===== config.mk =====
export PLATFORM = ihp-sg13g2
export DESIGN_NAME = uart_rx_cfg
export DESIGN_NICKNAME = d
export VERILOG_FILES = /design/src/rtl/uart_pkg.sv /design/src/rtl/uart_baud_tick.sv /design/src/rtl/uart_rx_cfg.sv
export SDC_FILE = /design/constraint.sdc
export NUM_CORES = 1
export LEC_CHECK = 0
export BUFFER_PORTS_ARGS = -buffer_cell sg13g2_buf_2
export CAP_MARGIN = 10
export CORE_ASPECT_RATIO = 1.75
export CORE_MARGIN = 20
export CORE_UTILIZATION = 45
export DETAILED_ROUTE_END_ITERATION = 7
export GPL_ROUTABILITY_DRIVEN = 1
export SLEW_MARGIN = 20
export SYNTH_ARGS = -nofsm -noshare
export SYNTH_HDL_FRONTEND = slang
export SYNTH_SLANG_ARGS = --single-unit
export TNS_END_PERCENT = 20

===== constraint.sdc =====
create_clock -name clk -period 1.6 [get_ports clk]
set_input_delay 0.24 -clock clk [delete_from_list [all_inputs] [get_ports clk]]
set_output_delay 0.24 -clock clk [all_outputs]
set_load 0.01 [all_outputs]

===== src/rtl/uart_pkg.sv =====
// rtl/uart_pkg.sv - shared constants, FSM state type and frame helper for the UART blocks
package uart_pkg;

    localparam int PARITY_NONE = 0;
    localparam int PARITY_EVEN = 1;
    localparam int PARITY_ODD  = 2;

    typedef enum logic [2:0] {
        ST_IDLE   = 3'd0,
        ST_START  = 3'd1,
        ST_DATA   = 3'd2,
        ST_PARITY = 3'd3,
        ST_STOP   = 3'd4
    } rx_state_t;

    // Total bits on the wire for one frame: start + data + optional parity + stop.
    function automatic int frame_bits(input int data_bits, input int parity, input int stop_bits);
        return 1 + data_bits + ((parity != PARITY_NONE) ? 1 : 0) + stop_bits;
    endfunction

endpackage


===== src/rtl/uart_baud_tick.sv =====
// rtl/uart_baud_tick.sv - free-running oversample tick generator shared by RX and TX
module uart_baud_tick #(
    parameter int CLOCK_FREQ = 27000000,
    parameter int BAUD_RATE  = 1000000,
    parameter int OVERSAMPLE = 16
) (
    input  logic clk,
    input  logic rst,
    output logic tick
);

    localparam int DIVIDER = CLOCK_FREQ / (BAUD_RATE * OVERSAMPLE);
    localparam int CW      = (DIVIDER > 1) ? $clog2(DIVIDER) : 1;
    localparam logic [CW-1:0] LAST = CW'(DIVIDER - 1);

    generate
        if (DIVIDER < 1) begin : g_bad_divider
            $error("uart_baud_tick: clock too slow for BAUD_RATE*OVERSAMPLE");
        end
    endgenerate

    logic [CW-1:0] cnt;

    // Count 0..DIVIDER-1 and wrap; never stops so TX and RX share one phase.
    always_ff @(posedge clk) begin
        if (rst) begin
            cnt <= '0;
        end else if (cnt == LAST) begin
            cnt <= '0;
        end else begin
            cnt <= cnt + 1'b1;
        end
    end

    assign tick = (cnt == LAST);

endmodule


===== src/rtl/uart_rx_cfg.sv =====
// rtl/uart_rx_cfg.sv - configurable UART receiver with majority sampling and valid/ready output
module uart_rx_cfg
    import uart_pkg::*;
#(
    parameter int CLOCK_FREQ = 27000000,
    parameter int BAUD_RATE  = 1000000,
    parameter int OVERSAMPLE = 16,
    parameter int DATA_BITS  = 8,
    parameter int PARITY     = 0,
    parameter int STOP_BITS  = 1
) (
    input  logic                 clk,
    input  logic                 rst,
    input  logic                 rx,
    output logic [DATA_BITS-1:0] data_out,
    output logic                 valid,
    input  logic                 ready,
    output logic                 parity_err,
    output logic                 frame_err,
    output logic                 overrun
);

    localparam int SW = $clog2(OVERSAMPLE);
    localparam logic [SW-1:0] S_LAST = SW'(OVERSAMPLE - 1);
    localparam logic [SW-1:0] S_M1   = SW'(OVERSAMPLE / 2 - 1);
    localparam logic [SW-1:0] S_MID  = SW'(OVERSAMPLE / 2);
    localparam logic [SW-1:0] S_P1   = SW'(OVERSAMPLE / 2 + 1);
    localparam logic [3:0]    DB_CNT    = 4'(DATA_BITS);
    localparam logic [3:0]    LAST_STOP = 4'(STOP_BITS - 1);
    localparam logic          ODD_SENSE = (PARITY == PARITY_ODD);

    generate
        if (OVERSAMPLE < 8 || OVERSAMPLE > 16 || (OVERSAMPLE % 2) != 0) begin : g_bad_os
            $error("uart_rx_cfg: OVERSAMPLE must be even in 8..16");
        end
        if (DATA_BITS < 5 || DATA_BITS > 9) begin : g_bad_db
            $error("uart_rx_cfg: DATA_BITS must be in 5..9");
        end
        if (PARITY < 0 || PARITY > 2) begin : g_bad_par
            $error("uart_rx_cfg: PARITY must be 0, 1 or 2");
        end
        if (STOP_BITS < 1 || STOP_BITS > 2) begin : g_bad_stop
            $error("uart_rx_cfg: STOP_BITS must be 1 or 2");
        end
    endgenerate

    logic tick;

    uart_baud_tick #(
        .CLOCK_FREQ (CLOCK_FREQ),
        .BAUD_RATE  (BAUD_RATE),
        .OVERSAMPLE (OVERSAMPLE)
    ) u_baud_tick (
        .clk  (clk),
        .rst  (rst),
        .tick (tick)
    );

    logic rx_s1, rx_s2, rx_prev;
    logic [SW-1:0] samp_cnt;
    logic samp_a, samp_b;
    logic [3:0] bit_cnt;
    logic [DATA_BITS-1:0] shreg;
    logic par_err_acc, ferr_acc;

    rx_state_t state, next_state;

    logic clr_samp, shift_en, par_chk, stop_chk, frame_done;
    logic clear_acc, bit_inc, bit_clr;

    // Edge detect and majority use only the synchronized line.
    wire fall      = rx_prev & ~rx_s2;
    wire maj       = (samp_a & samp_b) | (samp_a & rx_s2) | (samp_b & rx_s2);
    wire at_decide = tick && (samp_cnt == S_P1);
    wire at_end    = tick && (samp_cnt == S_LAST);
    wire last_stop = (bit_cnt == LAST_STOP);

    // Two-flop synchronizer plus one history flop for start-edge detection; idle high.
    always_ff @(posedge clk) begin
        if (rst) begin
            rx_s1   <= 1'b1;
            rx_s2   <= 1'b1;
            rx_prev <= 1'b1;
        end else begin
            rx_s1   <= rx;
            rx_s2   <= rx_s1;
            rx_prev <= rx_s2;
        end
    end

    // FSM state register.
    always_ff @(posedge clk) begin
        if (rst) begin
            state <= ST_IDLE;
        end else begin
            state <= next_state;
        end
    end

    // Next-state logic; the last stop bit returns to IDLE at its decision point so a
    // start edge in the second half of that bit is not missed.
    always_comb begin
        next_state = state;
        case (state)
            ST_IDLE: begin
                if (fall) next_state = ST_START;
            end
            ST_START: begin
                if (at_decide && maj)  next_state = ST_IDLE;
                else if (at_end)       next_state = ST_DATA;
            end
            ST_DATA: begin
                if (at_end && bit_cnt == DB_CNT)
                    next_state = (PARITY != PARITY_NONE) ? ST_PARITY : ST_STOP;
            end
            ST_PARITY: begin
                if (at_end) next_state = ST_STOP;
            end
            ST_STOP: begin
                if (at_decide && last_stop) next_state = ST_IDLE;
            end
            default: next_state = ST_IDLE;
        endcase
    end

    // Datapath strobes decoded from the current state.
    always_comb begin
        clr_samp   = (state == ST_IDLE) && fall;
        shift_en   = (state == ST_DATA) && at_decide;
        par_chk    = (state == ST_PARITY) && at_decide;
        stop_chk   = (state == ST_STOP) && at_decide;
        frame_done = stop_chk && last_stop;
        clear_acc  = (state == ST_START);
        bit_inc    = shift_en || stop_chk;
        bit_clr    = ((state != ST_DATA) && (state != ST_STOP)) ||
                     ((state == ST_DATA) && at_end && (bit_cnt == DB_CNT));
    end

    // Sample counter realigns to the start edge, then runs with the oversample tick.
    always_ff @(posedge clk) begin
        if (rst) begin
            samp_cnt <= '0;
        end else if (clr_samp) begin
            samp_cnt <= '0;
        end else if (tick) begin
            samp_cnt <= (samp_cnt == S_LAST) ? '0 : samp_cnt + 1'b1;
        end
    end

    // Capture the two samples before the decision point; the third is the live line.
    always_ff @(posedge clk) begin
        if (rst) begin
            samp_a <= 1'b1;
            samp_b <= 1'b1;
        end else if (tick) begin
            if (samp_cnt == S_M1)  samp_a <= rx_s2;
            if (samp_cnt == S_MID) samp_b <= rx_s2;
        end
    end

    // Counts data bits in DATA and stop bits in STOP.
    always_ff @(posedge clk) begin
        if (rst) begin
            bit_cnt <= '0;
        end else if (bit_clr) begin
            bit_cnt <= '0;
        end else if (bit_inc) begin
            bit_cnt <= bit_cnt + 1'b1;
        end
    end

    // LSB-first shift: after DATA_BITS shifts the first bit sits in bit 0.
    always_ff @(posedge clk) begin
        if (rst) begin
            shreg <= '0;
        end else if (shift_en) begin
            shreg <= {maj, shreg[DATA_BITS-1:1]};
        end
    end

    // Per-frame error accumulators, cleared while the start bit is being qualified.
    always_ff @(posedge clk) begin
        if (rst) begin
            par_err_acc <= 1'b0;
            ferr_acc    <= 1'b0;
        end else if (clear_acc) begin
            par_err_acc <= 1'b0;
            ferr_acc    <= 1'b0;
        end else begin
            if (par_chk)         par_err_acc <= (^shreg) ^ maj ^ ODD_SENSE;
            if (stop_chk && !maj) ferr_acc   <= 1'b1;
        end
    end

    // Output holding register with valid/ready handshake and overrun tracking.
    always_ff @(posedge clk) begin
        if (rst) begin
            data_out   <= '0;
            valid      <= 1'b0;
            parity_err <= 1'b0;
            frame_err  <= 1'b0;
            overrun    <= 1'b0;
        end else if (frame_done && (!valid || ready)) begin
            data_out   <= shreg;
            parity_err <= par_err_acc;
            frame_err  <= ferr_acc | ~maj;
            valid      <= 1'b1;
            overrun    <= 1'b0;
        end else if (frame_done) begin
            overrun    <= 1'b1;
        end else if (valid && ready) begin
            valid      <= 1'b0;
            overrun    <= 1'b0;
        end
    end

endmodule

==> impl_metrics.env, run 1 <==
export IMPL_switching_share=0.1408
export IMPL_netlist_instances=198
export IMPL_diodes=0
export IMPL_hold_depth=2
export IMPL_io_buffers=15
export IMPL_timing_rr_start="samp_cnt[3]$_SDFFE_PP0N_"
export IMPL_post_drt_via_cell_ratio=5.263
export IMPL_postCtsSetupBuffers=0
export IMPL_tritoncts="done"
export IMPL_nFillCells=436
export IMPL_hold_violations=0
export IMPL_power_density_mw_per_mm2=444.2
export IMPL_finalPower_w=0.001794
export IMPL_clockBufferDepth=2
export IMPL_slew_headroom=0.8545
export IMPL_synth_common_cells="dfrbpq_1 (39), nand2_1 (29), a21oi_1 (16), nor2b_1 (16), xnor2_1 (12)"
export IMPL_ys_flop_type="dfrbpq_1"
export IMPL_start_kind="register"
export IMPL_clkTransAtPathRegs_ns=0.04
export IMPL_num_vias=1379
export IMPL_layout_nets=267
export IMPL_finalSetupViolCount=0
export IMPL_rsz0062_at_grt="false"
export IMPL_yosysUniqueCellTypes=25
export IMPL_synth_area_mm2=0.003491
export IMPL_die_h_um=156.5
export IMPL_rows=30
export IMPL_syn_to_final_growth_pct=15.70
export IMPL_p_int_w=0.001541
export IMPL_drv_cap=0
export IMPL_drive_gt1_frac=0.09542
export IMPL_synth_most_common_cell="dfrbpq_1"
export IMPL_htreeDepth=3
export IMPL_cts_sinks=39
export IMPL_core_area_mm2=0.007512
export IMPL_ff_latch_area_mm2=0.001911
export IMPL_dr_pass1_iters=4
export IMPL_status="completed"
export IMPL_ir_drop_uv=2375
export IMPL_nWellTaps=0
export IMPL_fin_worst_skew_ns=0.002920
export IMPL_cts_buffers=9
export IMPL_crit_type="reg2reg"
export IMPL_crit_path_end_kind="register"
export IMPL_drc=0
export IMPL_period_share=0.8672
export IMPL_grt_overflow_total=0
export IMPL_antenna_found_initial=0
export IMPL_drv_fanout=0
export IMPL_dp_hpwl_um=4079
export IMPL_yosys_warnings=1
export IMPL_critical_path_required_ns=1.70
export IMPL_p_leak_nw=228.6
export IMPL_grt_pass1_vias=1394
export IMPL_hold_class="in2reg"
export IMPL_r2r_end="data_out[3]$_SDFFE_PP0P_"
export IMPL_drt_iter0_drc=86
export IMPL_rrSetupSlack_ns=0.21
export IMPL_clock_fmax_ghz=0.7207
export IMPL_fin_crit_ns=1.388
export IMPL_die_area_mm2=0.01668
export IMPL_clock_latency_ns=0.22
export IMPL_start_util=0.4647
export IMPL_ys_top_cells_by_area="dfrbpq_1 (55%), nand2_1 (6.0%), mux2_1 (5.7%)"
export IMPL_wl_per_cell_um=19.86
export IMPL_arrival_ns=1.49
export IMPL_grt_use_metal2=0.1551
export IMPL_use_metal4=0
export IMPL_worst_pin_slew_ns=0.3648
export IMPL_wl_um=5204
export IMPL_fp_dieW_um=106.6
export IMPL_avgSynthCellArea_um2=17.63
export IMPL_clockRootBuffer="buf_4"
export IMPL_cp_max_fo=6
export IMPL_post_route_util=0.5377
export IMPL_dp_worst_setup_slack_ns=0.2348
export IMPL_seq_area_frac_synth=0.5473
export IMPL_comb_power_share=0.031
export IMPL_multiInputGateArea_mm2=0.001491
export IMPL_cts_resized=0
export IMPL_slew_violations=0
export IMPL_holdCritStartpoint="rx"
export IMPL_power_frac_seq=0.737
export IMPL_gp_congestion=0.4531
export IMPL_synth_top_cell_area_share=0.5473
export IMPL_grt_first_pass_wirelength_um=8654
export IMPL_ys_seq_elements=39
export IMPL_min_to="rx_s1$_SDFF_PP1_"
export IMPL_synth_area_leader_cell="dfrbpq_1"
export IMPL_setup_tns_ns=0
export IMPL_setup_ws_ns=0.2124
export IMPL_final_antenna_net_count=0
export IMPL_hold_buffers=0
export IMPL_pwr_share_clk=0.233
export IMPL_ios=16
export IMPL_grt_max_degree=9
export IMPL_metal3_usage=0.05792
export IMPL_holdWs_ns=0.1806
export IMPL_p_switching_w=0.0002527
export IMPL_ff2ff_path_depth=6
export IMPL_grtUsageTotal=0.05022
export IMPL_grt_busiest_layer="Metal2"
==> sequential cells by signal, summed over array words and instances, names as in the netlist, 3 cells and up <==
| signal | flops |
|---|---|
| samp_cnt | 4 |
| state | 3 |
| shreg | 8 |
| data_out | 8 |
| bit_cnt | 4 |
==> cell families (layout without fill, tap and decap cells) <==
group / after synthesis / in the layout / share of synthesized area
buf+inv: 10 / 36 / 0.02131
mux: 11 / 11 / 0.05717
compound gates: 22 / 22 / 0.05925
flops: 39 / 39 / 0.5473
other cells: 2 / 40 / 0.004158
xor+xnor: 16 / 16 / 0.06653
simple gates: 98 / 98 / 0.2443
==> worst max path at each step <==
stage / from / cells after the start / end / slack [ns]
floorplan: samp_cnt[1]$_SDFFE_PP0N_ / 7 / data_out[1]$_SDFFE_PP0P_ / 0.40
global placement: u_baud_tick.cnt$_SDFF_PP0_ / 6 / parity_err$_SDFFE_PP0P_ / 0.27
detailed placement: u_baud_tick.cnt$_SDFF_PP0_ / 6 / data_out[3]$_SDFFE_PP0P_ / 0.23
CTS: samp_cnt[3]$_SDFFE_PP0N_ / 6 / data_out[3]$_SDFFE_PP0P_ / 0.22
global route: samp_cnt[0]$_SDFFE_PP0N_ / 6 / parity_err$_SDFFE_PP0P_ / 0.07
finish: samp_cnt[3]$_SDFFE_PP0N_ / 6 / data_out[3]$_SDFFE_PP0P_ / 0.21
==> metrics by stage <==
step                cells  area [um2]
floorplan             236        3767
global placement      252        3903
detailed placement    252        3903
CTS                   262        4039
global route          262        4039
finish                262        4039
==> routing by layer <==
layer   share of wire  wire length [um]
Metal2           0.66              3437
Metal3           0.32              1649
Metal4          0.022               117
Metal5              0                 0
==> area by class of cell <==
type | count | area share
timing repair buffer | 23 | 0.04807
clock buffer | 9 | 0.03235
multi-input combinational | 147 | 0.3693
tie | 40 | 0.07188
sequential | 39 | 0.4730
clock inverter | 1 | 0.001348
inverter | 3 | 0.004043
==> worst max-delay path, stage by stage (launching register included) <==
cell and delay (ns):
dfrbpq_1 0.21, nand3b_1 0.23, nor4_2 0.23, nand3_1 0.15, buf_1 0.18, mux2_1 0.16
nor2b_1 0.09
==> layout by cell type, fill, tap and decap left out, types with 2 or more instances in the layout <==
cell,netlist,routed
nor4_1,4,4
xnor2_1,12,12
and2_1,5,5
o21ai_1,4,4
nand2b_1,2,2
nand2_1,29,29
nor2b_1,16,16
nor3_1,7,7
buf_2,0,15
nor2_1,11,11
xor2_1,4,4
nand3_1,6,6
mux2_1,11,11
nand3b_1,2,2
nand4_1,3,3
inv_1,3,4
a21oi_1,16,16
tiehi,1,39
a21o_1,2,2
buf_1,6,8
buf_4,1,9
dfrbpq_1,39,39
or2_1,11,11
==> power by group through the flow <==
stage | combinational, W | sequential, W | clock, W
floorplan | 0.0000419 | 0.00134 | 0
finish | 0.0000547 | 0.00132 | 0.000417
global route | 0.0000628 | 0.00132 | 0.000478
detailed placement | 0.0000537 | 0.00134 | 0
CTS | 0.0000539 | 0.00132 | 0.000433
global placement | 0.0000533 | 0.00134 | 0
No activity file was read; power rests on OpenSTA's default activity.
==> inputs of run 2 (changes only) <==
- CORE_UTILIZATION: 45 -> 35
==> impl_metrics.env, run 2 (synthesis gave the netlist of run 1 again) <==
export IMPL_comb_power_share=0.032
export IMPL_fp_dieW_um=115.5
export IMPL_p_int_w=0.001542
export IMPL_cpPeakStageDelay_ns=0.42
export IMPL_wl_per_cell_um=20.50
export IMPL_dp_hpwl_um=4324
export IMPL_tritoncts="done"
export IMPL_nWellTaps=0
export IMPL_slew_violations=0
export IMPL_drc=0
export IMPL_clockRootBuffer="buf_4"
export IMPL_io_buffers=15
export IMPL_hold_class="in2reg"
export IMPL_switching_share=0.1405
export IMPL_die_area_mm2=0.01988
export IMPL_power_frac_seq=0.736
export IMPL_final_cells=265
export IMPL_drv_fanout=0
export IMPL_fin_crit_ns=1.449
export IMPL_crit_type="reg2reg"
export IMPL_final_antenna_net_count=0
export IMPL_pwr_share_clk=0.232
export IMPL_setup_tns_ns=0
export IMPL_mostFrequentLayoutCells="dfrbpq_1 (39), tiehi (39), nand2_1 (29)"
export IMPL_antenna_found_initial=0
export IMPL_diodes=0
export IMPL_timing_rr_start="u_baud_tick.cnt$_SDFF_PP0_"
export IMPL_hold_violations=0
export IMPL_num_vias=1383
export IMPL_grt_max_degree=9
export IMPL_r2r_end="bit_cnt[3]$_SDFFE_PP0P_"
export IMPL_arrival_ns=1.55
export IMPL_cts_sinks=39
export IMPL_cp_cell_sequence="nand3b_1 -> buf_1 -> nor4_1 -> nand4_1 -> xor2_1 -> nor2_1"
export IMPL_gp_congestion=0.4852
export IMPL_drt_iter0_drc=73
export IMPL_die_h_um=172.1
export IMPL_start_util=0.3627
export IMPL_grt_pass1_vias=1344
export IMPL_hold_buffers=0
export IMPL_fin_worst_skew_ns=0.004810
export IMPL_top_regs="data_out x8, shreg x8"
export IMPL_p_switching_w=0.0002522
export IMPL_ios=16
export IMPL_grtUsageTotal=0.04028
export IMPL_grt_first_pass_wirelength_um=8380
export IMPL_rows=34
export IMPL_clkTransAtPathRegs_ns=0.04
export IMPL_drv_cap=0
export IMPL_cp_max_fo=5
export IMPL_power_density_mw_per_mm2=441.9
export IMPL_rrSetupSlack_ns=0.15
export IMPL_clock_fmax_ghz=0.6902
export IMPL_worst_pin_slew_ns=0.4914
export IMPL_hold_depth=2
export IMPL_syn_to_final_growth_pct=16.32
export IMPL_wl_um=5432
export IMPL_crit_family="simple AND/OR/NAND/NOR gates"
export IMPL_postCtsSetupBuffers=0
export IMPL_clock_latency_ns=0.23
export IMPL_dr_pass1_iters=4
export IMPL_cp_slowest_cell="nor4_1"
export IMPL_cts_resized=0
export IMPL_core_area_mm2=0.009624
export IMPL_ir_drop_uv=5267
export IMPL_nFillCells=610
export IMPL_htreeDepth=3
export IMPL_dp_cells=255
export IMPL_crit_path_end_kind="register"
export IMPL_start_kind="register"
export IMPL_crit_buf_inv=1
export IMPL_post_drt_via_cell_ratio=5.219
export IMPL_ff2ff_path_depth=6
export IMPL_holdCritStartpoint="rx"
export IMPL_min_to="rx_s1$_SDFF_PP1_"
export IMPL_layout_nets=270
export IMPL_period_share=0.9056
export IMPL_finalSetupViolCount=0
export IMPL_grt_overflow_total=0
export IMPL_critical_path_required_ns=1.70
export IMPL_rsz0062_at_grt="false"
export IMPL_clockBufferDepth=2
export IMPL_cts_buffers=9
export IMPL_p_leak_nw=360.3
export IMPL_status="completed"
export IMPL_slew_headroom=0.8040
export IMPL_drive_gt1_frac=0.09434
==> run 2: changes by cell type in the layout (fill, tap and decap cells not counted) <==
cell   previous run  this run
buf_1             8        11
==> run 2: power groups by stage <==
stage	clock (W)	sequential [W]	combinational, W
floorplan	0	0.00134	0.0000419
global placement	0	0.00133	0.0000568
detailed placement	0	0.00134	0.0000571
CTS	0.000436	0.00132	0.0000574
global route	0.000467	0.00132	0.0000663
finish	0.000417	0.00132	0.0000579
==> run 2: worst max-delay path by stage <==
stage / end / slack [ns] / cells after the start / startpoint
finish: bit_cnt[3]$_SDFFE_PP0P_ / 0.15 / 6 / u_baud_tick.cnt$_SDFF_PP0_
global route: data_out[2]$_SDFFE_PP0P_ / 0.05 / 6 / samp_cnt[1]$_SDFFE_PP0N_
CTS: data_out[2]$_SDFFE_PP0P_ / 0.15 / 6 / samp_cnt[1]$_SDFFE_PP0N_
detailed placement: data_out[2]$_SDFFE_PP0P_ / 0.17 / 6 / samp_cnt[1]$_SDFFE_PP0N_
global placement: bit_cnt[3]$_SDFFE_PP0P_ / 0.22 / 6 / u_baud_tick.cnt$_SDFF_PP0_
floorplan: data_out[1]$_SDFFE_PP0P_ / 0.40 / 7 / samp_cnt[1]$_SDFFE_PP0N_
==> run 2: routing by layer <==
layer   routed length [um]  global-route usage  vias to the layer above  part of all wire
Metal1                   -                   -                      783                 -
Metal2                3467              0.1272                      574              0.64
Metal3                1800             0.04676                       26              0.33
Metal4                 164                   0                        0             0.030
Metal5                   0                   0                        -                 0
==> run 2: stage by stage <==
step	area, um2	total power, W	setup slack (ns)	hold slack (ns)	util
floorplan	3767	0.001378	0.3959	0.2665	-
global placement	3925	0.001392	0.2168	0.2710	0.4078
detailed placement	3925	0.001392	0.1724	0.2757	0.4078
CTS	4061	0.001812	0.1540	0.1684	0.4219
global route	4061	0.001852	0.05021	0.1612	0.4219
finish	4061	0.001794	0.1511	0.1783	0.4219
==> run 2: final cells by class <==
cell class              instances  area [um2]  share of cell area
clock buffers                   9       130.6             0.03217
clock inverters                 1       5.443            0.001340
inverters                       3       16.33            0.004021
multi-input cells             147        1491              0.3673
flip-flops and latches         39        1911              0.4705
tie cells                      40       290.3             0.07149
repair buffers                 26       215.9             0.05317
==> inputs of run 3 (changes only) <==
- CORE_ASPECT_RATIO: 1.75 -> 1.5
==> impl_metrics.env, run 3 (synthesis gave the netlist of run 1 again) <==
export IMPL_finalSetupViolCount=0
export IMPL_syn_to_final_growth_pct=15.90
export IMPL_grt_overflow_total=0
export IMPL_worst_pin_slew_ns=0.3830
export IMPL_final_antenna_net_count=0
export IMPL_mostFrequentLayoutCells="dfrbpq_1 (39), tiehi (39), nand2_1 (29)"
export IMPL_clockRootBuffer="buf_4"
export IMPL_htreeDepth=3
export IMPL_die_h_um=162.3
export IMPL_drc=0
export IMPL_tritoncts="done"
export IMPL_power_density_mw_per_mm2=444.6
export IMPL_grt_max_degree=9
export IMPL_ff2ff_path_depth=6
export IMPL_gp_congestion=0.4554
export IMPL_clockBufferDepth=2
export IMPL_period_share=0.8544
export IMPL_cts_sinks=39
export IMPL_hold_class="in2reg"
export IMPL_rrSetupSlack_ns=0.23
export IMPL_setup_tns_ns=0
export IMPL_crit_path_end="bit_cnt[3]$_SDFFE_PP0P_"
export IMPL_critical_path_required_ns=1.71
export IMPL_post_drt_via_cell_ratio=5.285
export IMPL_rows=31
export IMPL_grtUsageTotal=0.04007
export IMPL_clock_fmax_ghz=0.7315
export IMPL_top_regs="data_out x8, shreg x8"
export IMPL_setup_ws_ns=0.2329
export IMPL_stdcell_area_mm2=0.004046
export IMPL_wl_um=5079
export IMPL_hold_buffers=0
export IMPL_fin_worst_skew_ns=0.004531
export IMPL_cp_max_fo=5
export IMPL_grt_first_pass_wirelength_um=8467
export IMPL_crit_path_end_kind="register"
export IMPL_rsz0062_at_grt="false"
export IMPL_ir_drop_uv=4345
export IMPL_start_kind="register"
export IMPL_cp_slowest_cell="nor4_1"
export IMPL_antenna_found_initial=0
export IMPL_cp_cell_sequence="nand3b_1 -> buf_1 -> nor4_1 -> nand4_1 -> xor2_1 -> nor2_1"
export IMPL_drv_cap=0
export IMPL_ios=16
export IMPL_slew_violations=0
export IMPL_postCtsSetupBuffers=0
export IMPL_cts_resized=0
export IMPL_clock_latency_ns=0.23
export IMPL_start_util=0.3672
export IMPL_fin_crit_ns=1.367
export IMPL_grt_pass1_vias=1398
export IMPL_multiInputGateArea_mm2=0.001491
export IMPL_dr_pass1_iters=4
export IMPL_dp_hpwl_um=4062
export IMPL_hold_violations=0
export IMPL_arrival_ns=1.48
export IMPL_drt_iter0_drc=63
export IMPL_die_area_mm2=0.01973
export IMPL_timing_rr_start="u_baud_tick.cnt$_SDFF_PP0_"
export IMPL_cp_startpoint="u_baud_tick.cnt$_SDFF_PP0_"
export IMPL_drv_fanout=0
export IMPL_cts_buffers=9
export IMPL_layout_nets=268
export IMPL_status="completed"
export IMPL_slew_headroom=0.8473
export IMPL_fp_dieW_um=121.5
export IMPL_wl_per_cell_um=19.31
export IMPL_drive_gt1_frac=0.09506
export IMPL_nWellTaps=0
export IMPL_nFillCells=601
export IMPL_io_buffers=15
export IMPL_ff_latch_area_mm2=0.001911
export IMPL_dp_worst_setup_slack_ns=0.2222
export IMPL_core_area_mm2=0.009506
export IMPL_p_leak_nw=350.5
export IMPL_cpPeakStageDelay_ns=0.34
export IMPL_crit_type="reg2reg"
export IMPL_dpl_instance_area_mm2=0.003910
export IMPL_r2r_end="bit_cnt[3]$_SDFFE_PP0P_"
export IMPL_clkTransAtPathRegs_ns=0.04
export IMPL_num_vias=1390
export IMPL_diodes=0
-- run 3: worst min-delay path by stage --
stage                startpoint               end  slack, ns  depth (start not counted)
3_5_place_dp   rx_s1$_SDFF_PP1_  rx_s2$_SDFF_PP1_       0.27                          1
2_1_floorplan  rx_s1$_SDFF_PP1_  rx_s2$_SDFF_PP1_       0.27                          1
6_report                     rx  rx_s1$_SDFF_PP1_       0.17                          2
3_3_place_gp   rx_s1$_SDFF_PP1_  rx_s2$_SDFF_PP1_       0.27                          1
4_1_cts                      rx  rx_s1$_SDFF_PP1_       0.16                          2
5_1_grt                      rx  rx_s1$_SDFF_PP1_       0.14                          2
-- run 3: worst max-delay path: cells and delay by family (launching register included) --
kind | cells | cell delay (ns)
AND/OR/NAND/NOR | 4 | 0.77
flip-flops | 1 | 0.21
XOR/XNOR | 1 | 0.13
buffers and inverters | 1 | 0.14
-- run 3: cell type report --
cell class / instances / share of cell area
Tie cell: 40 / 0.07175
Multi-Input combinational cell: 147 / 0.3686
Clock buffer: 9 / 0.03229
Clock inverter: 1 / 0.001345
Timing Repair Buffer: 24 / 0.04978
Inverter: 3 / 0.004036
Sequential cell: 39 / 0.4722
-- run 3: stage by stage --
| stage | utilization | std cells | hold WS, ns | power, W |
|---|---|---|---|---|
| 6_report | 0.4257 | 263 | 0.1739 | 0.001799 |
| 5_1_grt | 0.4257 | 263 | 0.1424 | 0.001864 |
| 4_1_cts | 0.4257 | 263 | 0.1641 | 0.001816 |
| 3_5_place_dp | 0.4113 | 253 | 0.2731 | 0.001391 |
| 3_3_place_gp | 0.4113 | 253 | 0.2716 | 0.001390 |
| 2_1_floorplan | - | 236 | 0.2665 | 0.001378 |
-- run 3: per-layer routing --
metal / up-vias / wire length [um] / track usage
Metal5: - / 5 / 0
Metal4: 2 / 159 / 0
Metal3: 18 / 1846 / 0.05443
Metal2: 588 / 3067 / 0.1119
Metal1: 782 / - / -
-- run 3: report_power, final --
group	switching (W)	internal, W
Combinational	0.0000346	0.0000196
Sequential	0.00000763	0.00131
Clock	0.000215	0.000208
Total	0.000257	0.00154
